The PDK used here is IHP SG13G2 with a modified .lib file: the timing, capacitance and power values were changed, while the .lef, .gds and wire RC files are unchanged. All results below are for the modified .lib, and differ from what the original PDK gives.

[src/rtl/m20k_4096x4_arbiter_pkg.sv]
// Shared types and constants for the dual-port M20K arbiter.
package m20k_4096x4_arbiter_pkg;

    localparam int NREQ_DEF = 4;
    localparam int AW_DEF   = 12;
    localparam int DW_DEF   = 4;

    // Requester index width sized for the largest supported NREQ (8).
    localparam int IDX_W = 3;

    typedef logic [IDX_W-1:0] idx_t;

    // Records which requester a memory port served last cycle, so the
    // registered Q data can be steered back to the right RDATA slot.
    typedef struct packed {
        logic valid;
        idx_t idx;
    } owner_tag_t;

    // Ceiling log2 with a floor of 1 bit, used to size the round-robin pointer.
    function automatic int log2_ceil(input int n);
        int r;
        r = 0;
        for (int i = 0; i < 31; i++) begin
            if ((1 << i) < n) r = i + 1;
        end
        return (r < 1) ? 1 : r;
    endfunction

endpackage

[src/rtl/m20k_4096x4_arbiter_if.sv]
// Requester bus plus dual memory-port bus of the M20K arbiter.
interface m20k_4096x4_arbiter_if
    import m20k_4096x4_arbiter_pkg::*;
#(
    parameter int NREQ = NREQ_DEF,
    parameter int AW   = AW_DEF,
    parameter int DW   = DW_DEF
) ();

    logic [NREQ-1:0]    REQ;
    logic [NREQ-1:0]    REQ_WE;
    logic [NREQ*AW-1:0] REQ_ADDR;
    logic [NREQ*DW-1:0] REQ_WDATA;
    logic [NREQ-1:0]    GNT;
    logic [NREQ-1:0]    RVALID;
    logic [NREQ*DW-1:0] RDATA;
    logic [AW-1:0]      A0;
    logic [AW-1:0]      A1;
    logic [DW-1:0]      D0;
    logic [DW-1:0]      D1;
    logic               CE0;
    logic               CE1;
    logic               WE0;
    logic               WE1;
    logic [DW-1:0]      Q0;
    logic [DW-1:0]      Q1;

    // The arbiter side.
    modport slave (
        input  REQ, REQ_WE, REQ_ADDR, REQ_WDATA, Q0, Q1,
        output GNT, RVALID, RDATA, A0, A1, D0, D1, CE0, CE1, WE0, WE1
    );

    // Requesters and the RAM together.
    modport master (
        output REQ, REQ_WE, REQ_ADDR, REQ_WDATA, Q0, Q1,
        input  GNT, RVALID, RDATA, A0, A1, D0, D1, CE0, CE1, WE0, WE1
    );

endinterface

[src/rtl/m20k_4096x4_arbiter_rr_pick2.sv]
// Combinational two-winner round-robin picker: scans from ptr upward
// (wrapping) and reports the first and second active requesters.
module m20k_4096x4_arbiter_rr_pick2
    import m20k_4096x4_arbiter_pkg::*;
#(
    parameter  int NREQ = NREQ_DEF,
    localparam int PW   = log2_ceil(NREQ)
) (
    input  logic [NREQ-1:0] req,
    input  logic [PW-1:0]   ptr,
    output logic            first_vld,
    output idx_t            first_idx,
    output logic            second_vld,
    output idx_t            second_idx
);

    // Walk the requesters in priority order starting at ptr.
    always_comb begin
        int              idx;
        logic [NREQ-1:0] sh;
        // NOTE: every output gets a default before any conditional update,
        // otherwise paths that skip an assignment infer latches.
        first_vld  = 1'b0;
        first_idx  = '0;
        second_vld = 1'b0;
        second_idx = '0;
        idx        = 0;
        sh         = '0;
        for (int k = 0; k < NREQ; k++) begin
            idx = int'(ptr) + k;
            if (idx >= NREQ) idx = idx - NREQ;
            sh = req >> idx;
            if (sh[0]) begin
                if (!first_vld) begin
                    first_vld = 1'b1;
                    first_idx = idx_t'(idx);
                end else if (!second_vld) begin
                    second_vld = 1'b1;
                    second_idx = idx_t'(idx);
                end
            end
        end
    end

endmodule

[src/rtl/m20k_4096x4_arbiter.sv]
// Arbitrates NREQ requesters onto the two ports of an M20K RAM: up to two
// grants per cycle, round-robin fairness, same-address write conflicts
// serialised, and read data steered back one cycle later via owner tags.
module m20k_4096x4_arbiter
    import m20k_4096x4_arbiter_pkg::*;
#(
    parameter int NREQ = NREQ_DEF,
    parameter int AW   = AW_DEF,
    parameter int DW   = DW_DEF
) (
    input logic                   CLK,
    input logic                   RSTN,
    m20k_4096x4_arbiter_if.slave  bus
);

    localparam int PW = log2_ceil(NREQ);

    logic [PW-1:0]   ptr;
    logic [PW-1:0]   ptr_nxt;
    logic            first_vld;
    logic            second_vld;
    idx_t            first_idx;
    idx_t            second_idx;
    logic [NREQ-1:0] sel_a;
    logic [NREQ-1:0] sel_b;
    logic [AW-1:0]   addr_a;
    logic [AW-1:0]   addr_b;
    logic [DW-1:0]   wd_a;
    logic [DW-1:0]   wd_b;
    logic            we_a;
    logic            we_b;
    logic            conflict;
    logic            gnt_a;
    logic            gnt_b;
    owner_tag_t      tag0;
    owner_tag_t      tag1;

    m20k_4096x4_arbiter_rr_pick2 #(.NREQ(NREQ)) u_pick (
        .req        (bus.REQ),
        .ptr        (ptr),
        .first_vld  (first_vld),
        .first_idx  (first_idx),
        .second_vld (second_vld),
        .second_idx (second_idx)
    );

    // Unpack the two candidates' request fields.
    assign sel_a  = NREQ'(1) << first_idx;
    assign sel_b  = NREQ'(1) << second_idx;
    assign addr_a = AW'(bus.REQ_ADDR >> (int'(first_idx) * AW));
    assign addr_b = AW'(bus.REQ_ADDR >> (int'(second_idx) * AW));
    assign wd_a   = DW'(bus.REQ_WDATA >> (int'(first_idx) * DW));
    assign wd_b   = DW'(bus.REQ_WDATA >> (int'(second_idx) * DW));
    assign we_a   = |(bus.REQ_WE & sel_a);
    assign we_b   = |(bus.REQ_WE & sel_b);

    // Same address with any write would hit undefined mixed-port RAM
    // behaviour, so the second candidate waits a cycle.
    assign conflict = first_vld && second_vld && (addr_a == addr_b) && (we_a || we_b);

    // Grants are suppressed while reset is held so nothing reaches the RAM.
    assign gnt_a = RSTN && first_vld;
    assign gnt_b = RSTN && second_vld && !conflict;

    // Pointer moves just past the last requester granted this cycle.
    always_comb begin
        int n;
        n       = 0;
        ptr_nxt = ptr;
        if (gnt_b) begin
            n       = int'(second_idx) + 1;
            if (n >= NREQ) n = 0;
            ptr_nxt = PW'(n);
        end else if (gnt_a) begin
            n       = int'(first_idx) + 1;
            if (n >= NREQ) n = 0;
            ptr_nxt = PW'(n);
        end
    end

    // Drive grants and both memory ports; idle ports stay fully zero.
    always_comb begin
        bus.GNT = '0;
        bus.CE0 = 1'b0;
        bus.WE0 = 1'b0;
        bus.A0  = '0;
        bus.D0  = '0;
        bus.CE1 = 1'b0;
        bus.WE1 = 1'b0;
        bus.A1  = '0;
        bus.D1  = '0;
        if (gnt_a) begin
            bus.CE0 = 1'b1;
            bus.WE0 = we_a;
            bus.A0  = addr_a;
            bus.D0  = wd_a;
        end
        if (gnt_b) begin
            bus.CE1 = 1'b1;
            bus.WE1 = we_b;
            bus.A1  = addr_b;
            bus.D1  = wd_b;
        end
        bus.GNT = (gnt_a ? sel_a : '0) | (gnt_b ? sel_b : '0);
    end

    // Round-robin pointer and per-port owner tags for reads in flight.
    always_ff @(posedge CLK or negedge RSTN) begin
        if (!RSTN) begin
            ptr  <= '0;
            tag0 <= '0;
            tag1 <= '0;
        end else begin
            // NOTE: state registers use non-blocking assignments so every
            // flop samples pre-edge values regardless of statement order.
            ptr  <= ptr_nxt;
            tag0 <= '{valid: gnt_a && !we_a, idx: first_idx};
            tag1 <= '{valid: gnt_b && !we_b, idx: second_idx};
        end
    end

    // Steer each port's read data to the slot named by its owner tag.
    always_comb begin
        bus.RVALID = '0;
        bus.RDATA  = '0;
        for (int i = 0; i < NREQ; i++) begin
            if (tag0.valid && tag0.idx == idx_t'(i)) begin
                bus.RVALID[i]         = 1'b1;
                bus.RDATA[i*DW +: DW] = bus.Q0;
            end else if (tag1.valid && tag1.idx == idx_t'(i)) begin
                bus.RVALID[i]         = 1'b1;
                bus.RDATA[i*DW +: DW] = bus.Q1;
            end
        end
    end

endmodule

[src/flat_wrapper.sv]
// flat-port wrapper written by rule: the top's interface ports become plain ports
module m20k_4096x4_arbiter_flat import m20k_4096x4_arbiter_pkg::*;
#(
    parameter int NREQ = NREQ_DEF,
    parameter int AW   = AW_DEF,
    parameter int DW   = DW_DEF
)
  (CLK, RSTN, bus_REQ, bus_REQ_WE, bus_REQ_ADDR, bus_REQ_WDATA, bus_Q0, bus_Q1, bus_GNT, bus_RVALID, bus_RDATA, bus_A0, bus_A1, bus_D0, bus_D1, bus_CE0, bus_CE1, bus_WE0, bus_WE1);
  m20k_4096x4_arbiter_if #(.NREQ(NREQ), .AW(AW), .DW(DW)) bus_i ();
  input logic CLK;
  input logic RSTN;
  input wire logic [$bits(bus_i.REQ)-1:0] bus_REQ;
  input wire logic [$bits(bus_i.REQ_WE)-1:0] bus_REQ_WE;
  input wire logic [$bits(bus_i.REQ_ADDR)-1:0] bus_REQ_ADDR;
  input wire logic [$bits(bus_i.REQ_WDATA)-1:0] bus_REQ_WDATA;
  input wire logic [$bits(bus_i.Q0)-1:0] bus_Q0;
  input wire logic [$bits(bus_i.Q1)-1:0] bus_Q1;
  output wire logic [$bits(bus_i.GNT)-1:0] bus_GNT;
  output wire logic [$bits(bus_i.RVALID)-1:0] bus_RVALID;
  output wire logic [$bits(bus_i.RDATA)-1:0] bus_RDATA;
  output wire logic [$bits(bus_i.A0)-1:0] bus_A0;
  output wire logic [$bits(bus_i.A1)-1:0] bus_A1;
  output wire logic [$bits(bus_i.D0)-1:0] bus_D0;
  output wire logic [$bits(bus_i.D1)-1:0] bus_D1;
  output wire logic [$bits(bus_i.CE0)-1:0] bus_CE0;
  output wire logic [$bits(bus_i.CE1)-1:0] bus_CE1;
  output wire logic [$bits(bus_i.WE0)-1:0] bus_WE0;
  output wire logic [$bits(bus_i.WE1)-1:0] bus_WE1;
  assign bus_i.REQ = bus_REQ;
  assign bus_i.REQ_WE = bus_REQ_WE;
  assign bus_i.REQ_ADDR = bus_REQ_ADDR;
  assign bus_i.REQ_WDATA = bus_REQ_WDATA;
  assign bus_i.Q0 = bus_Q0;
  assign bus_i.Q1 = bus_Q1;
  assign bus_GNT = bus_i.GNT;
  assign bus_RVALID = bus_i.RVALID;
  assign bus_RDATA = bus_i.RDATA;
  assign bus_A0 = bus_i.A0;
  assign bus_A1 = bus_i.A1;
  assign bus_D0 = bus_i.D0;
  assign bus_D1 = bus_i.D1;
  assign bus_CE0 = bus_i.CE0;
  assign bus_CE1 = bus_i.CE1;
  assign bus_WE0 = bus_i.WE0;
  assign bus_WE1 = bus_i.WE1;
  m20k_4096x4_arbiter #(.NREQ(NREQ), .AW(AW), .DW(DW)) u_core (.CLK(CLK), .RSTN(RSTN), .bus(bus_i));
endmodule
[config.mk]
export PLATFORM = ihp-sg13g2
export DESIGN_NAME = m20k_4096x4_arbiter_flat
export DESIGN_NICKNAME = d
export VERILOG_FILES = /design/src/rtl/m20k_4096x4_arbiter_pkg.sv /design/src/rtl/m20k_4096x4_arbiter_if.sv /design/src/rtl/m20k_4096x4_arbiter_rr_pick2.sv /design/src/rtl/m20k_4096x4_arbiter.sv /design/src/flat_wrapper.sv
export SDC_FILE = /design/constraint.sdc
export NUM_CORES = 1
export LEC_CHECK = 0
export ABC_CLOCK_PERIOD_IN_PS = 2350
export BUFFER_PORTS_ARGS = -buffer_cell sg13g2_buf_2
export CAP_MARGIN = 20
export CORE_MARGIN = 20
export CORE_UTILIZATION = 45
export CTS_BUF_LIST = sg13g2_buf_4
export DETAILED_ROUTE_END_ITERATION = 12
export LIB_FILES = /design/modified/sg13g2_stdcell_typ_1p20V_25C.lib
export PLACE_DENSITY = 0.8
export SLEW_MARGIN = 20
export SYNTH_ARGS = -nofsm -noshare
export SYNTH_HDL_FRONTEND = slang
export SYNTH_HIERARCHICAL = 1
export SYNTH_SLANG_ARGS = --single-unit
[constraint.sdc]
create_clock -name CLK -period 2.35 [get_ports CLK]
set_input_delay 0.235 -clock CLK [delete_from_list [all_inputs] [get_ports CLK]]
set_output_delay 0.235 -clock CLK [all_outputs]
set_load 0.005 [all_outputs]
[ihp-sg13g2_excerpts/config.mk]
# Some lines of ihp-sg13g2/config.mk
# A value set with ?= is a default, which the design's own settings replace.
export DONT_USE_CELLS += \
sg13g2_lgcp_1 \
sg13g2_sighold \
sg13g2_slgcp_1 \
sg13g2_dfrbp_2
export IO_PLACER_V ?= Metal2
export IO_PLACER_H ?= Metal3
export MIN_ROUTING_LAYER    ?= Metal2
export MAX_ROUTING_LAYER    ?= Metal5
[ihp-sg13g2_excerpts/tech.lef]
# Some lines of ihp-sg13g2/lef/sg13g2_tech.lef
LAYER Metal1
  TYPE ROUTING ;
  DIRECTION HORIZONTAL ;
  PITCH 0.42 ;
  WIDTH 0.16 ;
END Metal1
LAYER Metal2
  TYPE ROUTING ;
  DIRECTION VERTICAL ;
  PITCH 0.48 ;
  WIDTH 0.20 ;
END Metal2
LAYER Metal3
  TYPE ROUTING ;
  DIRECTION HORIZONTAL ;
  PITCH 0.42 ;
  WIDTH 0.20 ;
END Metal3
LAYER Metal4
  TYPE ROUTING ;
  DIRECTION VERTICAL ;
  PITCH 0.48 ;
  WIDTH 0.20 ;
END Metal4
LAYER Metal5
  TYPE ROUTING ;
  DIRECTION HORIZONTAL ;
  PITCH 0.42 ;
  WIDTH 0.20 ;
END Metal5
# Some lines of ihp-sg13g2/lef/sg13g2_stdcell.lef
SITE CoreSite
  CLASS CORE ;
  SIZE 0.48 BY 3.78 ;
END CoreSite
[ihp-sg13g2_excerpts/setRC.tcl]
# Some lines of ihp-sg13g2/setRC.tcl
# Resistance in kohm and capacitance in pF, per um of wire. Final timing uses extracted values instead.
set_layer_rc -layer Metal2 -resistance 2.53519E-03 -capacitance 1.69121E-04
set_layer_rc -layer Metal3 -resistance 1.54329E-03 -capacitance 1.82832E-04
set_layer_rc -layer Metal4 -resistance 6.31424E-04 -capacitance 1.66454E-04
set_layer_rc -layer Metal5 -resistance 6.84051E-04 -capacitance 8.57431E-05
set_wire_rc -signal -resistance 2.07259E-03 -capacitance 1.73072E-04
set_wire_rc -clock -resistance 2.48603E-03 -capacitance 1.44812E-04
[ihp-sg13g2_excerpts/modified/cells.lib]
/* modified .lib: these are not the original PDK's values */
/* Excerpt of the modified library that the flow read. Cells: for some kinds of gate, the type with
   the most instances after synthesis (run 1). It also covers part of the worst setup path after
   layout (run 1). Delay tables are given for some arcs of that path, cut to the rows and columns
   near its slews and loads. Of an arc's conditions, only those that set its delay on the path are
   kept. The other tables are samples, cut to their first index points. Other cells, attributes and
   tables are omitted. */
/* /design/modified/sg13g2_stdcell_typ_1p20V_25C.lib (modified) */
library (sg13g2_stdcell_typ_1p20V_25C) {
  delay_model : table_lookup;
  capacitive_load_unit (1,pf);
  leakage_power_unit : "1pW";
  time_unit : "1ns";
  voltage_unit : "1V";
  nom_voltage : 1.2;
  power_lut_template (POWER_7x7ds1) {
    variable_1 : input_transition_time;
    variable_2 : total_output_net_capacitance;
  }
  lu_table_template (TIMING_DELAY_7x7ds1) {
    variable_1 : input_net_transition;
    variable_2 : total_output_net_capacitance;
  }
  power_lut_template (passive_POWER_7x1ds1) {
    variable_1 : input_transition_time;
  }
  cell (sg13g2_a21o_2) {
    area : 14.5152;
    pin (X) {
      direction : "output";
      function : "((A1*A2)+B1)";
      timing () {
        related_pin : "A1";
        timing_sense : positive_unate;
        timing_type : combinational;
        when : "!B1";
        cell_rise (TIMING_DELAY_7x7ds1) {
          index_1 ("0.0186, 0.0966, 0.174, 0.3294");
          index_2 ("0.001, 0.0468");
          values ( \
            "0.0751445, 0.142456", \
            "0.10789, 0.175713", \
            "0.131614, 0.200685", \
            "0.166303, 0.238739" \
          );
        }
      }
    }
    pin (A1) {
      direction : "input";
      capacitance : 0.00266683;
    }
    pin (A2) {
      direction : "input";
      capacitance : 0.00266099;
    }
    pin (B1) {
      direction : "input";
      capacitance : 0.00252865;
    }
  }
  cell (sg13g2_a22oi_1) {
    area : 10.8486;
    cell_leakage_power : 324.944;
    pin (Y) {
      direction : "output";
      function : "!((A1*A2)+(B1*B2))";
      internal_power () {
        related_pin : "B2";
        rise_power (POWER_7x7ds1) {
          index_1 ("0.0186, 0.0966, 0.174");
          index_2 ("0.001, 0.0234, 0.039");
          values ( \
            "0.00321135, 0.00351459, 0.00349995", \
            "0.00288272, 0.00323397, 0.00330895", \
            "0.00294775, 0.00320989, 0.0031993" \
          );
        }
      }
    }
    pin (A1) {
      direction : "input";
      capacitance : 0.00285532;
    }
    pin (A2) {
      direction : "input";
      capacitance : 0.00284803;
    }
    pin (B1) {
      direction : "input";
      capacitance : 0.00279484;
    }
    pin (B2) {
      direction : "input";
      capacitance : 0.00277416;
    }
  }
  cell (sg13g2_and2_1) {
    area : 9.072;
    cell_leakage_power : 243.57;
    pin (X) {
      direction : "output";
      function : "(A*B)";
    }
    pin (A) {
      direction : "input";
      capacitance : 0.00216118;
    }
    pin (B) {
      direction : "input";
      capacitance : 0.0021557;
    }
  }
  cell (sg13g2_and3_1) {
    area : 12.7008;
    pin (X) {
      direction : "output";
      function : "(A*B*C)";
      timing () {
        related_pin : "A";
        timing_sense : positive_unate;
        timing_type : combinational;
        cell_fall (TIMING_DELAY_7x7ds1) {
          index_1 ("0.0186, 0.0966");
          index_2 ("0.001, 0.0234, 0.039");
          values ( \
            "0.0929099, 0.180734, 0.234633", \
            "0.146371, 0.236462, 0.290521" \
          );
        }
      }
    }
    pin (A) {
      direction : "input";
      capacitance : 0.00215536;
    }
    pin (B) {
      direction : "input";
      capacitance : 0.00213725;
    }
    pin (C) {
      direction : "input";
      capacitance : 0.00214411;
    }
  }
  cell (sg13g2_buf_1) {
    area : 7.2576;
    cell_leakage_power : 141.206;
    pin (X) {
      direction : "output";
      function : "A";
      timing () {
        related_pin : "A";
        timing_sense : positive_unate;
        timing_type : combinational;
        cell_rise (TIMING_DELAY_7x7ds1) {
          index_1 ("0.0186, 0.0966");
          index_2 ("0.001, 0.0234");
          values ( \
            "0.055168, 0.128", \
            "0.0921015, 0.165643" \
          );
        }
      }
    }
    pin (A) {
      direction : "input";
      capacitance : 0.00221812;
    }
  }
  cell (sg13g2_dfrbpq_1) {
    area : 48.9888;
    cell_leakage_power : 770.879;
    pin (Q) {
      direction : "output";
      function : "IQ";
    }
    pin (CLK) {
      direction : "input";
      capacitance : 0.00207726;
      internal_power () {
        rise_power (passive_POWER_7x1ds1) {
          index_1 ("0.0186, 0.0966, 0.174");
          values ( \
            "0.0128143, 0.0123662, 0.0123968" \
          );
        }
      }
    }
    pin (D) {
      direction : "input";
      capacitance : 0.00106471;
    }
    pin (RESET_B) {
      direction : "input";
      capacitance : 0.00381499;
    }
    ff (IQ,IQN) {
      clear : "RESET_B'";
      clocked_on : "CLK";
      next_state : "D";
    }
  }
  cell (sg13g2_dfrbpq_2) {
    area : 50.8032;
    pin (Q) {
      direction : "output";
      function : "IQ";
      timing () {
        related_pin : "CLK";
        timing_sense : non_unate;
        timing_type : rising_edge;
        cell_rise (TIMING_DELAY_7x7ds1) {
          index_1 ("0.0186, 0.0966");
          index_2 ("0.001, 0.0468, 0.078");
          values ( \
            "0.211024, 0.301449, 0.356333", \
            "0.258335, 0.348749, 0.403592" \
          );
        }
      }
    }
    pin (CLK) {
      direction : "input";
      capacitance : 0.00208429;
    }
    pin (D) {
      direction : "input";
      capacitance : 0.00106746;
    }
    pin (RESET_B) {
      direction : "input";
      capacitance : 0.00384804;
    }
    ff (IQ,IQN) {
      clear : "RESET_B'";
      clocked_on : "CLK";
      next_state : "D";
    }
  }
  cell (sg13g2_inv_1) {
    area : 5.4432;
    cell_leakage_power : 92.6147;
    pin (Y) {
      direction : "output";
      function : "!(A)";
    }
    pin (A) {
      direction : "input";
      capacitance : 0.00321154;
    }
  }
  cell (sg13g2_inv_8) {
    area : 18.144;
    pin (Y) {
      direction : "output";
      function : "!(A)";
      timing () {
        related_pin : "A";
        timing_sense : negative_unate;
        timing_type : combinational;
        cell_fall (TIMING_DELAY_7x7ds1) {
          index_1 ("0.0186, 0.0966");
          index_2 ("0.001, 0.1872, 0.312");
          values ( \
            "0.0208776, 0.0947319, 0.140361", \
            "0.0407211, 0.154431, 0.204254" \
          );
        }
      }
    }
    pin (A) {
      direction : "input";
      capacitance : 0.0251448;
    }
  }
  cell (sg13g2_mux4_1) {
    area : 38.1024;
    cell_leakage_power : 1292.63;
    pin (X) {
      direction : "output";
      function : "(A0*(!S0*!S1))+(A1*(S0*!S1))+(A2*(!S0*S1))+(A3*(S0*S1))";
      timing () {
        related_pin : "S0";
        timing_sense : positive_unate;
        timing_type : combinational;
        when : "(!A2 * A3 * S1)";
        cell_rise (TIMING_DELAY_7x7ds1) {
          index_1 ("0.0186, 0.0966");
          index_2 ("0.001, 0.0234, 0.039");
          values ( \
            "0.144568, 0.241454, 0.295126", \
            "0.190343, 0.287453, 0.341534" \
          );
        }
      }
      internal_power () {
        related_pin : "S1";
        rise_power (POWER_7x7ds1) {
          index_1 ("0.0186, 0.0966, 0.174");
          index_2 ("0.001, 0.0234");
          values ( \
            "0.00862631, 0.00897338", \
            "0.00896665, 0.00938703", \
            "0.00928211, 0.00960007" \
          );
        }
      }
    }
    pin (A0) {
      direction : "input";
      capacitance : 0.00211462;
    }
    pin (A1) {
      direction : "input";
      capacitance : 0.0020974;
    }
    pin (A2) {
      direction : "input";
      capacitance : 0.0021136;
    }
    pin (A3) {
      direction : "input";
      capacitance : 0.00216054;
    }
    pin (S0) {
      direction : "input";
      capacitance : 0.00626907;
    }
    pin (S1) {
      direction : "input";
      capacitance : 0.00381372;
    }
  }
  cell (sg13g2_nand2_1) {
    area : 7.2576;
    cell_leakage_power : 191.74;
    pin (Y) {
      direction : "output";
      function : "!(A*B)";
      timing () {
        related_pin : "A";
        timing_sense : negative_unate;
        timing_type : combinational;
        cell_rise (TIMING_DELAY_7x7ds1) {
          index_1 ("0.0186, 0.0966");
          index_2 ("0.001, 0.0234, 0.039");
          values ( \
            "0.0268072, 0.102495, 0.153513", \
            "0.0515726, 0.152825, 0.205663" \
          );
        }
      }
    }
    pin (A) {
      direction : "input";
      capacitance : 0.00314566;
    }
    pin (B) {
      direction : "input";
      capacitance : 0.00324615;
    }
  }
  cell (sg13g2_nor2_1) {
    area : 7.2576;
    cell_leakage_power : 131.019;
    pin (Y) {
      direction : "output";
      function : "!(A+B)";
    }
    pin (A) {
      direction : "input";
      capacitance : 0.00285824;
    }
    pin (B) {
      direction : "input";
      capacitance : 0.00274392;
    }
  }
  cell (sg13g2_nor2b_2) {
    area : 12.7008;
    pin (Y) {
      direction : "output";
      function : "!(A+!B_N)";
      timing () {
        related_pin : "B_N";
        timing_sense : positive_unate;
        timing_type : combinational;
        cell_rise (TIMING_DELAY_7x7ds1) {
          index_1 ("0.0966, 0.174, 0.3294");
          index_2 ("0.001, 0.0468, 0.078");
          values ( \
            "0.128242, 0.27734, 0.376431", \
            "0.156013, 0.305983, 0.405035", \
            "0.196786, 0.348514, 0.447609" \
          );
        }
      }
    }
    pin (A) {
      direction : "input";
      capacitance : 0.00533135;
    }
    pin (B_N) {
      direction : "input";
      capacitance : 0.00251964;
    }
  }
  cell (sg13g2_o21ai_1) {
    area : 9.072;
    cell_leakage_power : 257.079;
    pin (Y) {
      direction : "output";
      function : "!((A1+A2)*B1)";
      timing () {
        related_pin : "A1";
        timing_sense : negative_unate;
        timing_type : combinational;
        cell_rise (TIMING_DELAY_7x7ds1) {
          index_1 ("0.0186, 0.0966");
          index_2 ("0.001, 0.0234");
          values ( \
            "0.0568153, 0.190083", \
            "0.0810461, 0.217627" \
          );
        }
      }
    }
    pin (A1) {
      direction : "input";
      capacitance : 0.00323669;
    }
    pin (A2) {
      direction : "input";
      capacitance : 0.00320698;
    }
    pin (B1) {
      direction : "input";
      capacitance : 0.00308124;
    }
  }
  cell (sg13g2_or4_1) {
    area : 14.5152;
    cell_leakage_power : 336.335;
    pin (X) {
      direction : "output";
      function : "(A+B+C+D)";
      timing () {
        related_pin : "B";
        timing_sense : positive_unate;
        timing_type : combinational;
        cell_fall (TIMING_DELAY_7x7ds1) {
          index_1 ("0.0186, 0.0966");
          index_2 ("0.001, 0.0234");
          values ( \
            "0.21215, 0.313862", \
            "0.243186, 0.345081" \
          );
        }
      }
    }
    pin (A) {
      direction : "input";
      capacitance : 0.00217379;
    }
    pin (B) {
      direction : "input";
      capacitance : 0.00209761;
    }
    pin (C) {
      direction : "input";
      capacitance : 0.00207009;
    }
    pin (D) {
      direction : "input";
      capacitance : 0.00200112;
    }
  }
  cell (sg13g2_tielo) {
    area : 7.2576;
    cell_leakage_power : 157.347;
    pin (L_LO) {
      direction : "output";
      function : "0";
    }
  }
  cell (sg13g2_xnor2_1) {
    area : 14.5152;
    cell_leakage_power : 537.557;
    pin (Y) {
      direction : "output";
      function : "!(A^B)";
      timing () {
        related_pin : "A";
        timing_sense : non_unate;
        timing_type : combinational;
        cell_rise (TIMING_DELAY_7x7ds1) {
          index_1 ("0.0186, 0.0966");
          index_2 ("0.001, 0.0234");
          values ( \
            "0.0734347, 0.25166", \
            "0.110616, 0.295087" \
          );
        }
      }
    }
    pin (A) {
      direction : "input";
      capacitance : 0.00500339;
    }
    pin (B) {
      direction : "input";
      capacitance : 0.0045286;
    }
  }
}
(results with the modified .lib)
==> Cells and area after synthesis (run 1), for the excerpt's cell types <==
{ "synth_cell_usage": {"columns": ["lib_cell", "n", "area_um2"], "rows": [
  ["mux4_1", 34, 1295.5],
  ["inv_1", 30, 163.3],
  ["and2_1", 21, 190.5],
  ["nor2_1", 21, 152.4],
  ["a22oi_1", 20, 217.0],
  ["o21ai_1", 19, 172.4],
  ["nand2_1", 17, 123.4],
  ["and3_1", 16, 203.2],
  ["buf_1", 11, 79.8],
  ["dfrbpq_1", 10, 489.9],
  ["or4_1", 2, 29.0],
  ["xnor2_1", 2, 29.0],
  ["inv_8", 1, 18.1],
  ["tielo", 1, 7.3],
  ["types not in the excerpt (20)", 85, 1043.3],
  ["total", 290, 4214.1]
]} }

==> Slew, load and delay along the final worst setup path (run 1) <==
Loads are pin plus wire capacitance. Wire resistance can move a delay away from a plain table lookup.
{ "layout_launch": {"path_type": "flip-flop to output port", "launch_clock_arrival_ns": 0.1775} }
{ "layout_path_arcs": {"columns": ["lib_cell", "pins", "edges", "input_wire_delay_ns", "input_slew_ns", "fanout", "output_load_pF", "arc_delay_ns", "out_arrival_ns"], "rows": [
  ["dfrbpq_2", "CLK to Q", "rise to rise", 0.0000, 0.0358, 3, 0.0192, 0.2572, 0.4346],
  ["mux2_1", "S to X", "rise to fall", 0.0005, 0.0648, 1, 0.0093, 0.2195, 0.6546],
  ["a221oi_1", "B1 to Y", "fall to rise", 0.0002, 0.0627, 1, 0.0040, 0.1199, 0.7746],
  ["nor2b_2", "B_N to Y", "rise to rise", 0.0000, 0.1037, 4, 0.0257, 0.2110, 0.9856],
  ["buf_8", "A to X", "rise to rise", 0.0004, 0.1360, 7, 0.0679, 0.1471, 1.1332],
  ["buf_1", "A to X", "rise to rise", 0.0020, 0.0548, 1, 0.0105, 0.1034, 1.2385],
  ["mux4_1", "S0 to X", "rise to rise", 0.0002, 0.0577, 3, 0.0197, 0.2480, 1.4866],
  ["nor2b_1", "A to Y", "rise to fall", 0.0006, 0.1190, 1, 0.0051, 0.0677, 1.5549],
  ["or4_1", "B to X", "fall to fall", 0.0001, 0.0445, 1, 0.0053, 0.2420, 1.7970],
  ["a221oi_1", "A1 to Y", "fall to rise", 0.0001, 0.0562, 2, 0.0095, 0.1714, 1.9685],
  ["a21o_2", "A1 to X", "rise to rise", 0.0001, 0.1578, 2, 0.0295, 0.1694, 2.1380],
  ["inv_8", "A to Y", "rise to fall", 0.0002, 0.0668, 4, 0.0446, 0.0560, 2.1942],
  ["buf_8", "A to X", "fall to fall", 0.0005, 0.0396, 5, 0.0285, 0.0918, 2.2864],
  ["and3_1", "A to X", "fall to fall", 0.0002, 0.0291, 1, 0.0094, 0.1329, 2.4196],
  ["buf_2", "A to X", "fall to fall", 0.0002, 0.0620, 1, 0.0104, 0.1043, 2.5241]
]} }
{ "layout_path_end": {"arrival_ns": 2.5243, "required_time_ns": 2.1150, "path_slack_ns": -0.4093} }

(results with the modified .lib)
==> key figures, run 1 <==
Status
  – Status: complete, but fails checks
  – Failing checks: setup timing

CTS
  – Num CTS Buffers: 3
  – Clock Root Buffer: buf_4
  – CTS Buffer Depth: 2
  – Worst-path clk slew: roughly 0.040 ns
  – Worst skew pair latency: 0.18 ns
  – Clk sinks: 10
  – CTS tree: built
  – H-tree Lvls: 1

Setup path
  – Critical path capture point type: output port
  – Reg-to-reg slack, setup: -0.12 ns
  – CP startpoint kind: register
  – Worst EP arrival: 2.52 ns
  – Worst endpoint required time: 2.12 ns
  – CP Max Fanout: 7
  – Crit Path Class: register to output port

Detailed routing
  – Post-DR wirelength/cell: 28.0 um
  – DRT iter0 DRCs: 357
  – Via Count: 3175
  – Drt total wl: 14300 um
  – Drt pass-1 iters: 4
  – DR DRC count: 0
  – Antenna-violating nets left: 0
  – Vias/cell: roughly 6.2

Logic synthesis
  – Syn Inst Count: 290
  – #FFs+latches synth: 10
  – Area of the mapped netlist: 4210 sq um
  – Library cells used by synthesis: 34
  – Syn Area/Cell: 14.5 sq um
  – Synth warn: 5
  – Top_reg_cell synth: dfrbpq_1
  – Post-synthesis sequential area ratio: 0.116

Layout
  – Post-route insts no fill: 510
  – Ratio of cells with drive above 1 in the final layout: 0.355
  – Post-layout nets: slightly below 600
  – Filler cells: 438
  – Commonest non-fill, non-tap cells in the layout: buf_2, buf_1, mux4_1
  – Diodes inserted: 0
  – Area grow syn2layout: 47.8%
  – Most common cell after layout, fill and taps aside: buf_2
  – Final core occ: 0.712

Global routing
  – Vias in the first global route: 3000
  – Most used routing layer: Metal2
  – GR Overflow Total: 0
  – Metal4 Use GR: 0.000767
  – Gr usage total: 0.100
  – GR Layer Usage Metal3: 0.141
  – Initial antenna violation count: 0
  – Grt Metal2 use: 0.275
  – First-pass GRT wire length: ~21000 um
  – Pin count of the biggest net entering global routing: 23

STA
  – Final setup margin: -0.409 ns
  – Crit share post-route: 1.17
  – Clock skew: roughly 0.00042 ns
  – Fmax: 362 MHz
  – Max-slew headroom: 0.891
  – WHS: 0.292 ns
  – Fin. Hold Viols: 0
  – Worst-margin pin slew: 0.272 ns
  – Unrepaired setup endpoints after global routing: yes
  – Period minus WS final: 2.76 ns
  – Final Slew Violations: 0
  – Max-fanout violation count: 0
  – Setup-failing EPs final: 25

Placed design
  – Post-DP HPWL: roughly 12000 um
  – Cells after DPL: 497
  – DP Worst Slack: -0.446 ns
  – Final Wtd Congestion: ~0.63
  – Port-buffer cells: 141

Floorplanning
  – Tap cells: 0
  – # IOs: 142
  – CORE AREA: a little under 9000 sq um
  – Initial core utilization: 0.482
  – DIE HEIGHT: 137 um
  – Die area: 18700 sq um
  – # rows: 24
  – DIE WIDTH: 137 um

Hold path
  – Worst min path class: input pin to asynchronous set/reset pin

Power and ir drop
  – Max VDD drop: 3.76 mV
  – Leakage: 465 nW
  – Final Power: ~1.5 mW
  – PwrDens: around 240 nW/um^2

Flow run
  – Max-cap violations: 0
## layer usage
layer	wire, um	share of wire	up-vias
Metal3	5860	0.41	151
Metal2	7530	0.53	1477
Metal1	-	-	1547
Metal4	906	0.063	0
Metal5	0	0	-
## synth_stat cells, types with 11 or more instances
cell type,count,area share
nor2_1,21,0.036
buf_1,11,0.019
nor2b_1,13,0.028
a21oi_1,11,0.024
and3_1,16,0.048
nand2b_1,14,0.030
a22oi_1,20,0.051
o21ai_1,19,0.041
inv_1,30,0.039
mux4_1,34,0.31
nand2_1,17,0.029
and2_1,21,0.045
## critical path: stages, from the launching register on
cell	delay [ns]
dfrbpq_2	0.26
mux2_1	0.22
a221oi_1	0.12
nor2b_2	0.21
buf_8	0.15
buf_1	0.10
mux4_1	0.25
nor2b_1	0.07
or4_1	0.24
a221oi_1	0.17
a21o_2	0.17
inv_8	0.06
buf_8	0.09
and3_1	0.13
buf_2	0.10
## path summary, 6_finish.rpt
check | start | endpoint | cells after the start
max | u_core/ptr[0]$_DFFE_PN0P_ | bus_D1[3] | 14
min | RSTN | u_core/tag1[0]$_DFF_PN0_ | 1
max reg2reg | u_core/ptr[0]$_DFFE_PN0P_ | u_core/ptr[0]$_DFFE_PN0P_ | 14
min reg2reg | u_core/ptr[1]$_DFFE_PN0P_ | u_core/ptr[1]$_DFFE_PN0P_ | 2
max in group asynchronous | RSTN | u_core/tag0[0]$_DFF_PN0_ | 2
min in group CLK | RSTN | u_core/ptr[1]$_DFFE_PN0P_ | 4
## sequential cells by signal, summed over array words and instances, names as in the netlist
name         cells
u_core/tag0      4
u_core/ptr       2
u_core/tag1      4
## metrics by stage
step | area (sq um) | setup TNS [ns]
after floorplan | 4240 | -0.506
after global placement | 5980 | -7.62
after detailed placement | 5980 | -9.96
after CTS | 6120 | -7.04
final | 6230 | -8.19
after global routing | 6230 | -11.87
## area by class of cell
cell class              count  area (sq um)  share of cell area
tie cells                   2          14.5             0.00233
inverters                  31           181              0.0291
clock buffers               3          43.5             0.00699
multi-input cells         227          3250               0.521
flip-flops and latches     10           494              0.0792
repair buffers            237          2250               0.361
## logic make-up after synthesis
group,count (synthesis),share of synthesized area
other cells,1,0.00172
compound gates,61,0.152
mux,36,0.316
buf+inv,52,0.120
flops,10,0.116
xor+xnor,4,0.0138
simple gates,126,0.280
## where the power goes
group	total, mW	switching (mW)	internal, mW
Combinational	1.12	0.433	0.690
Sequential	0.330	0.0172	0.313
Clock	0.0716	0.0262	0.0451
Total	1.52	0.476	1.05
## timing repair
action | 4_1_cts | 5_1_grt
hold buffers | 0 | 0
resized for setup | 9 | 8
endpoints found under the setup margin | 25 | 25
setup buffers | 8 | 3
pin swaps | 8 | 11
(Power assumes the default switching activity.)
==> run 2, diff against run 1 <==
--- a/config.mk
+++ b/config.mk
@@ -8,8 +8,9 @@
 export ABC_CLOCK_PERIOD_IN_PS = 2350
 export BUFFER_PORTS_ARGS = -buffer_cell sg13g2_buf_2
 export CAP_MARGIN = 20
+export CORE_ASPECT_RATIO = 1.2
 export CORE_MARGIN = 20
-export CORE_UTILIZATION = 45
+export CORE_UTILIZATION = 46
 export CTS_BUF_LIST = sg13g2_buf_4
 export DETAILED_ROUTE_END_ITERATION = 12
 export LIB_FILES = /design/modified/sg13g2_stdcell_typ_1p20V_25C.lib
@@ -17,5 +18,4 @@
 export SLEW_MARGIN = 20
 export SYNTH_ARGS = -nofsm -noshare
 export SYNTH_HDL_FRONTEND = slang
-export SYNTH_HIERARCHICAL = 1
 export SYNTH_SLANG_ARGS = --single-unit
(results with the modified .lib)
==> run 2 against run 1 <==
Against the previous run: the flow still finishes with violations (setup timing); non-clock buffer count is 49 higher; routed wire length grew 15%; synthesized cell count up 29%; cell area increased by 11%; worst hold slack better by 0.19 ns; clock power fell by 7.7%.
==> key figures, run 2 <==
Status
  – Status: complete, but fails checks (unchanged)
  – Failing checks: setup timing (unchanged)

Logic synthesis
  – Cell taking the most area after synthesis: mux4_1 (unchanged)
  – Post-synthesis sequential area ratio: 0.0841 (was 0.116)
  – Most common library cells after synthesis: inv_1, o21ai_1, and2_1, a22oi_1 (was mux4_1, inv_1, and2_1, nor2_1, a22oi_1)
  – Most area-consuming cells after synthesis: mux4_1, o21ai_1, dfrbpq_1 (was mux4_1, dfrbpq_1, a22oi_1)
  – #FFs+latches synth: 8 (was 10)
  – Library cells used by synthesis: 38 (was 34)
  – Syn nets: 456
  – Syn Inst Count: 374 (was 290)
  – Syn Area/Cell: 12.5 sq um (was 14.5 sq um)
  – Area of the mapped netlist: 4660 sq um (was 4210 sq um)
  – Post-synth top area share: 0.204 (was 0.307)
  – Synth warn: 1 (was 5)
  – Top_reg_cell synth: dfrbpq_1 (unchanged)
  – Most numerous cell in the Yosys netlist: inv_1 (was mux4_1)

Placed design
  – Area of placed instances: 6560 sq um (was 5980 sq um)
  – Port-buffer cells: 141 (unchanged)
  – Final Wtd Congestion: 0.628 (was 0.626)
  – Post-DP HPWL: 13800 um (was 12300 um)

Global routing
  – First-pass GRT wire length: 24100 um (was 21000 um)
  – GR Layer Usage Metal3: 0.152 (was 0.141)
  – Pin count of the biggest net entering global routing: 9 (was 23)
  – Metal4 Use GR: 0.00368 (was 0.000767)
  – Vias in the first global route: 3656 (was 3000)
  – Gr usage total: 0.107 (was 0.100)
  – Initial antenna violation count: 0 (unchanged)
  – GR Overflow Total: 0 (unchanged)
  – Most used routing layer: Metal2 (unchanged)
  – Grt Metal2 use: 0.294 (was 0.275)

Floorplanning
  – DIE WIDTH: 132 um (was 137 um)
  – Initial core utilization: 0.480 (was 0.482)
  – # rows: 28 (was 24)
  – # IOs: 142 (unchanged)
  – DIE HEIGHT: 150 um (was 137 um)
  – CORE AREA: 9700 sq um (was 8750 sq um)
  – Die area: 19800 sq um (was 18700 sq um)
  – Tap cells: 0 (unchanged)

Layout
  – Most common cell after layout, fill and taps aside: buf_2 (unchanged)
  – Final instance area: 6930 sq um (was 6230 sq um)
  – Final core occ: 0.714 (was 0.712)
  – Ratio of cells with drive above 1 in the final layout: 0.327 (was 0.355)
  – Area grow syn2layout: 48.8% (was 47.8%)
  – Largest regs: u_core.tag0: 3 flops, u_core.tag1: 3 flops, u_core.ptr: 2 flops (was u_core/tag0: 4 flops, u_core/tag1: 4 flops, u_core/ptr: 2 flops)
  – Commonest non-fill, non-tap cells in the layout: buf_2, buf_1, inv_1 (was buf_2, buf_1, mux4_1)
  – Post-layout nets: 714 (was 594)
  – Diodes inserted: 0 (unchanged)

Setup path
  – Worst-path cell chain: nand3_1, nand4_1, and2_2, buf_8, nand3_1, a221oi_1, or3_1, nand4_1, buf_1, nor4_2, a21oi_2, buf_1, nor2b_1, buf_2 (was mux2_1, a221oi_1, nor2b_2, buf_8, buf_1, mux4_1, nor2b_1, or4_1, a221oi_1, a21o_2, inv_8, buf_8, and3_1, buf_2)
  – CP startpoint kind: register (unchanged)
  – Worst EP arrival: 2.52 ns (about the same)
  – Reg-to-reg slack, setup: -0.07 ns (was -0.12 ns)
  – Worst endpoint required time: 2.12 ns (about the same)
  – Crit Path Class: register to output port (unchanged)
  – Worst-path cell with the longest stage delay: dfrbpq_2 (unchanged)
  – CP peak stage delay: 0.30 ns (was 0.26 ns)
  – CP Max Fanout: 8 (was 7)
  – Critical path capture point type: output port (unchanged)

STA
  – Unrepaired setup endpoints after global routing: yes (unchanged)
  – Crit share post-route: 1.17 (about the same)
  – Fmax: 363 MHz (was 362 MHz)
  – Setup_tns: -8.52 ns (was -8.19 ns)
  – Period minus WS final: 2.75 ns (was 2.76 ns)
  – Final Slew Violations: 0 (unchanged)
  – Max-fanout violation count: 0 (unchanged)
  – Max-slew headroom: 0.873 (was 0.891)
  – Clock skew: 0.000974 ns (was 0.000418 ns)
  – Fin. Hold Viols: 0 (unchanged)
  – Final setup margin: -0.405 ns (was -0.409 ns)
  – Setup-failing EPs final: 25 (unchanged)
  – Worst-margin pin slew: 0.319 ns (was 0.272 ns)

CTS
  – CTS tree: built (unchanged)
  – H-tree Lvls: 1 (unchanged)
  – Num CTS Buffers: 3 (unchanged)
  – Clock Root Buffer: buf_4 (unchanged)
  – Post-CTS Hold Fix Bufs: 0 (unchanged)
  – Clk sinks: 8 (was 10)
  – Worst-path clk slew: 0.03 ns (was 0.04 ns)
  – CTS Buffer Depth: 2 (unchanged)
  – Worst skew pair latency: 0.17 ns (was 0.18 ns)

Detailed routing
  – Post-DR wirelength/cell: 26.1 um (was 28.0 um)
  – DRT iter0 DRCs: 358 (was 357)
  – Metal3 WL: 6740 um (was 5860 um)
  – Drt total wl: 16400 um (was 14300 um)
  – Routed wl Metal4: 1350 um (was 906 um)
  – Drt pass-1 iters: 4 (unchanged)
  – Vias/cell: 6.25 (was 6.23)
  – Metal2 Wirelength: 8330 um (was 7530 um)
  – Via Count: 3938 (was 3175)
  – DR DRC count: 0 (unchanged)
  – Antenna-violating nets left: 0 (unchanged)

Power and ir drop
  – PwrDens: 356 nW/um^2 (was 245 nW/um^2)
  – Leakage: 517 nW (was 465 nW)
  – Max VDD drop: 9.29 mV (was 3.76 mV)

Hold path
  – Worst min path class: input pin to register (was input pin to asynchronous set/reset pin)

Flow run
  – Max-cap violations: 0 (unchanged)
## run 2: changes by cell type in the layout (fill, tap and decap cells not counted), sizes merged, moves of 7 or more
cell,before,now
and2,21,30
and3,16,1
buf,240,289
inv,31,50
mux4,34,25
nand2b,14,7
nand3,5,25
o21ai,19,44
or3,1,9
## run 2: final cells by class
cell class	instances	area [sq um]
multi-input cells	283	3540
clock buffers	3	43.5
flip-flops and latches	8	396
repair buffers	286	2660
fillers	484	2770
inverters	50	298
## run 2: logic make-up after synthesis
logic type                synth area share
xor gates and xnor gates            0.0125
and+or+nand+nor                      0.304
DFF                                 0.0841
AOI/OAI and AO/OA                    0.227
muxes                                0.208
buffers and inverters                0.164
## run 2: power breakdown
group          switching, mW  internal (mW)
combinational          0.892           1.18
clock                 0.0208         0.0450
sequential            0.0397          0.291
total                  0.953           1.52
## run 2: stage by stage
step | worst slack, ns | cells | hold WS [ns] | power, mW
after CTS | -0.311 | 627 | 0.472 | 2.41
after floorplan | 0.0104 | 374 | 0.357 | 1.55
after global routing | -0.613 | 630 | 0.500 | 2.62
after detailed placement | -0.271 | 607 | 0.596 | 2.22
after global placement | -0.139 | 607 | 0.598 | 2.17
final | -0.405 | 630 | 0.479 | 2.47
## run 2: repair_timing
| action | in CTS | in global routing |
|---|---|---|
| endpoints found under the setup margin | 25 | 25 |
| pin swaps | 23 | 28 |
| gates resized for setup | 20 | 12 |
| setup buffers | 17 | 12 |
## run 2: critical path, delay by kind of cell, from the launching register on
family                 cells  cell delay [ns]
buffers and inverters      4             0.50
DFF                        1             0.30
AOI/OAI and AO/OA          2             0.33
and+or+nand+nor            8             1.23
## run 2: path summary, 6_finish.rpt
| path | end | cells past startpoint | from |
|---|---|---|---|
| max | bus_A1[5] | 14 | u_core.ptr[1]$_DFFE_PN0P_ |
| min | u_core.ptr[0]$_DFFE_PN0P_ | 4 | RSTN |
| max reg2reg | u_core.tag1[3]$_DFF_PN0_ | 13 | u_core.ptr[1]$_DFFE_PN0P_ |
| min reg2reg | u_core.ptr[0]$_DFFE_PN0P_ | 4 | u_core.ptr[0]$_DFFE_PN0P_ |
| max in group asynchronous | u_core.tag0[0]$_DFF_PN0_ | 2 | RSTN |
| min in group asynchronous | u_core.ptr[0]$_DFFE_PN0P_ | 2 | RSTN |
## run 2: metal layers
layer	up-vias	part of all wire
Metal4	0	0.082
Metal1	1888	-
Metal5	-	0
Metal3	256	0.41
Metal2	1794	0.51
==> run 3, diff against run 2 <==
--- a/config.mk
+++ b/config.mk
@@ -14,7 +14,7 @@
 export CTS_BUF_LIST = sg13g2_buf_4
 export DETAILED_ROUTE_END_ITERATION = 12
 export LIB_FILES = /design/modified/sg13g2_stdcell_typ_1p20V_25C.lib
-export PLACE_DENSITY = 0.8
+export PLACE_DENSITY = 0.88
 export SLEW_MARGIN = 20
 export SYNTH_ARGS = -nofsm -noshare
 export SYNTH_HDL_FRONTEND = slang
(results with the modified .lib)
==> run 3 against run 2 <==
Against the previous run: power grew 4.9%; utilization grew 2.0 points; cell area grew 2.8%; largest cell class unchanged; critical path type unchanged; the run still ends with setup timing unresolved; highest routed layer is now Metal5; clock skew is essentially flat; die area is the same; clock-buffer cell count is the same.
==> key figures, run 3 (synthesized netlist as in run 2, its figures left out) <==
Layout
  – FF/Latch Area: 396 sq um (unchanged)
  – Multi-input gate area: 3550 sq um (was 3540 sq um)
  – Post-route insts no fill: 647 (was 630)
  – Post-layout nets: 731 (was 714)
  – Area grow syn2layout: 52.9% (was 48.8%)
  – Largest regs: u_core.tag0: 3 flops, u_core.tag1: 3 flops, u_core.ptr: 2 flops (unchanged)
  – Ratio of cells with drive above 1 in the final layout: 0.331 (was 0.327)
  – Final core occ: 0.734 (was 0.714)
  – Commonest non-fill, non-tap cells in the layout: buf_2, buf_1, inv_1 (unchanged)
  – Filler cells: 389 (was 484)
  – Most common cell after layout, fill and taps aside: buf_2 (unchanged)
  – Diodes inserted: 0 (unchanged)

Floorplanning
  – # rows: 28 (unchanged)
  – Tap cells: 0 (unchanged)
  – DIE WIDTH: 132 um (unchanged)
  – # IOs: 142 (unchanged)
  – CORE AREA: 9700 sq um (unchanged)
  – Die area: 19800 sq um (unchanged)
  – Initial core utilization: 0.480 (unchanged)
  – DIE HEIGHT: 150 um (unchanged)

Setup path
  – Buf/Inv on CP: 4 (unchanged)
  – Worst path top cell family by delay: simple AND/OR/NAND/NOR gates (unchanged)
  – CP peak stage delay: 0.35 ns (was 0.30 ns)
  – Worst endpoint required time: 2.12 ns (about the same)
  – Critical path capture point type: output port (unchanged)
  – Worst-path cell with the longest stage delay: and4_1 (was dfrbpq_2)
  – Worst-path cell chain: nand2b_2, nand4_1, and2_2, buf_1, nand2_2, buf_2, mux4_1, xnor2_1, and4_1, a21oi_2, buf_1, and2_1, buf_2 (was nand3_1, nand4_1, and2_2, buf_8, nand3_1, a221oi_1, or3_1, nand4_1, buf_1, nor4_2, a21oi_2, buf_1, nor2b_1, buf_2)
  – CP startpoint kind: register (unchanged)
  – CP Max Fanout: 6 (was 8)
  – Worst EP arrival: 2.66 ns (was 2.52 ns)
  – Crit Path Class: register to output port (unchanged)

STA
  – Final setup margin: -0.546 ns (was -0.405 ns)
  – Max-slew headroom: 0.874 (was 0.873)
  – Max-fanout violation count: 0 (unchanged)
  – Fin. Hold Viols: 0 (unchanged)
  – Clock skew: 0.00120 ns (was 0.000974 ns)
  – Final Slew Violations: 0 (unchanged)
  – Worst-margin pin slew: 0.316 ns (was 0.319 ns)
  – WHS: 0.473 ns (was 0.479 ns)
  – Setup_tns: -12.07 ns (was -8.52 ns)
  – Crit share post-route: 1.23 (was 1.17)
  – Setup-failing EPs final: 25 (unchanged)
  – Period minus WS final: 2.90 ns (was 2.75 ns)
  – Unrepaired setup endpoints after global routing: yes (unchanged)
  – Fmax: 345 MHz (was 363 MHz)

Power and ir drop
  – Leakage: 531 nW (was 517 nW)
  – PwrDens: 364 nW/um^2 (was 356 nW/um^2)
  – Max VDD drop: 7.08 mV (was 9.29 mV)

Detailed routing
  – Routed wl Metal4: 3100 um (was 1350 um)
  – Post-DR wirelength/cell: 28.9 um (was 26.1 um)
  – Via Count: 4356 (was 3938)
  – Metal3 WL: 7260 um (was 6740 um)
  – Drt pass-1 iters: 5 (was 4)
  – Drt total wl: 18700 um (was 16400 um)
  – Vias/cell: 6.73 (was 6.25)
  – Metal2 Wirelength: 8320 um (was 8330 um)
  – DR DRC count: 0 (unchanged)
  – Antenna-violating nets left: 0 (unchanged)
  – DRT iter0 DRCs: 497 (was 358)

Placed design
  – Post-DP HPWL: 14400 um (was 13800 um)
  – Final Wtd Congestion: 0.610 (was 0.628)
  – Port-buffer cells: 141 (unchanged)
  – Cells after DPL: 614 (was 607)

Status
  – Failing checks: setup timing (unchanged)
  – Status: complete, but fails checks (unchanged)

Global routing
  – Gr usage total: 0.124 (was 0.107)
  – Vias in the first global route: 4042 (was 3656)
  – Initial antenna violation count: 0 (unchanged)
  – Pin count of the biggest net entering global routing: 9 (unchanged)
  – GR Overflow Total: 0 (unchanged)
  – First-pass GRT wire length: 27700 um (was 24100 um)

CTS
  – Clk sinks: 8 (unchanged)
  – Post-CTS Hold Fix Bufs: 0 (unchanged)
  – H-tree Lvls: 1 (unchanged)
  – Worst skew pair latency: 0.18 ns (was 0.17 ns)
  – CTS tree: built (unchanged)
  – Num CTS Buffers: 3 (unchanged)
  – Worst-path clk slew: 0.03 ns (about the same)
  – CTS Buffer Depth: 2 (unchanged)
  – Clock Root Buffer: buf_4 (unchanged)

Hold path
  – Worst min path class: input pin to register (unchanged)

Flow run
  – Max-cap violations: 0 (unchanged)
-- run 3: changes by cell type in the layout (fill, tap and decap cells not counted), sizes merged --
cell | previous run | this run
buf | 289 | 306
-- run 3: timing repair --
| action | CTS | global route |
|---|---|---|
| resized for setup | 32 | 17 |
| endpoints found under the setup margin | 26 | 26 |
| setup buffers | 27 | 16 |
| pin swaps | 28 | 27 |
-- run 3: final timing paths --
check                           depth (start not counted)                       from  slack [ns]                         to
worst max-delay path                                   13  u_core.ptr[0]$_DFFE_PN0P_       -0.55                  bus_A1[7]
worst min-delay path                                    4                       RSTN        0.47  u_core.ptr[0]$_DFFE_PN0P_
worst max register to register                         14  u_core.ptr[0]$_DFFE_PN0P_       -0.29  u_core.ptr[0]$_DFFE_PN0P_
worst min register to register                          3  u_core.ptr[0]$_DFFE_PN0P_        0.56  u_core.ptr[0]$_DFFE_PN0P_
max in group asynchronous                               2                       RSTN        1.82   u_core.tag1[1]$_DFF_PN0_
min in group asynchronous                               2                       RSTN        0.50  u_core.ptr[1]$_DFFE_PN0P_
-- run 3: area by class of cell --
class	instances	area share
Inverter	50	0.0420
Multi-Input combinational cell	283	0.498
Sequential cell	8	0.0555
Clock buffer	3	0.00611
Timing Repair Buffer	303	0.398
-- run 3: metrics by stage --
stage	cell area [sq um]	power (mW)	worst slack, ns
6_report	7130	2.59	-0.546
5_1_grt	7130	2.73	-0.616
4_1_cts	7000	2.43	-0.359
3_5_place_dp	6590	2.23	-0.364
3_3_place_gp	6590	2.16	-0.252
2_1_floorplan	4660	1.55	0.0104
-- run 3: metal layers --
layer,track usage,vias up,part of all wire
Metal2,0.331,1934,0.44
Metal4,0.0243,9,0.17
Metal5,0,-,0.0022
Metal3,0.167,485,0.39
Metal1,-,1928,-
-- run 3: worst reg2reg max path, stage by stage (launching register included) --
cell and delay, ns:
dfrbpq_2 0.28, nand2b_2 0.15, nand4_1 0.18, and2_2 0.26, buf_1 0.11, nand2_2 0.08, buf_2 0.10, mux4_1 0.29
xnor2_1 0.19, and4_1 0.35, buf_1 0.12, buf_1 0.09, buf_1 0.10, nand2_1 0.08, a221oi_1 0.11
-- run 3: power breakdown --
part	switching, mW	internal [mW]
sequential	0.0397	0.291
clock	0.0222	0.0450
combinational	0.983	1.21
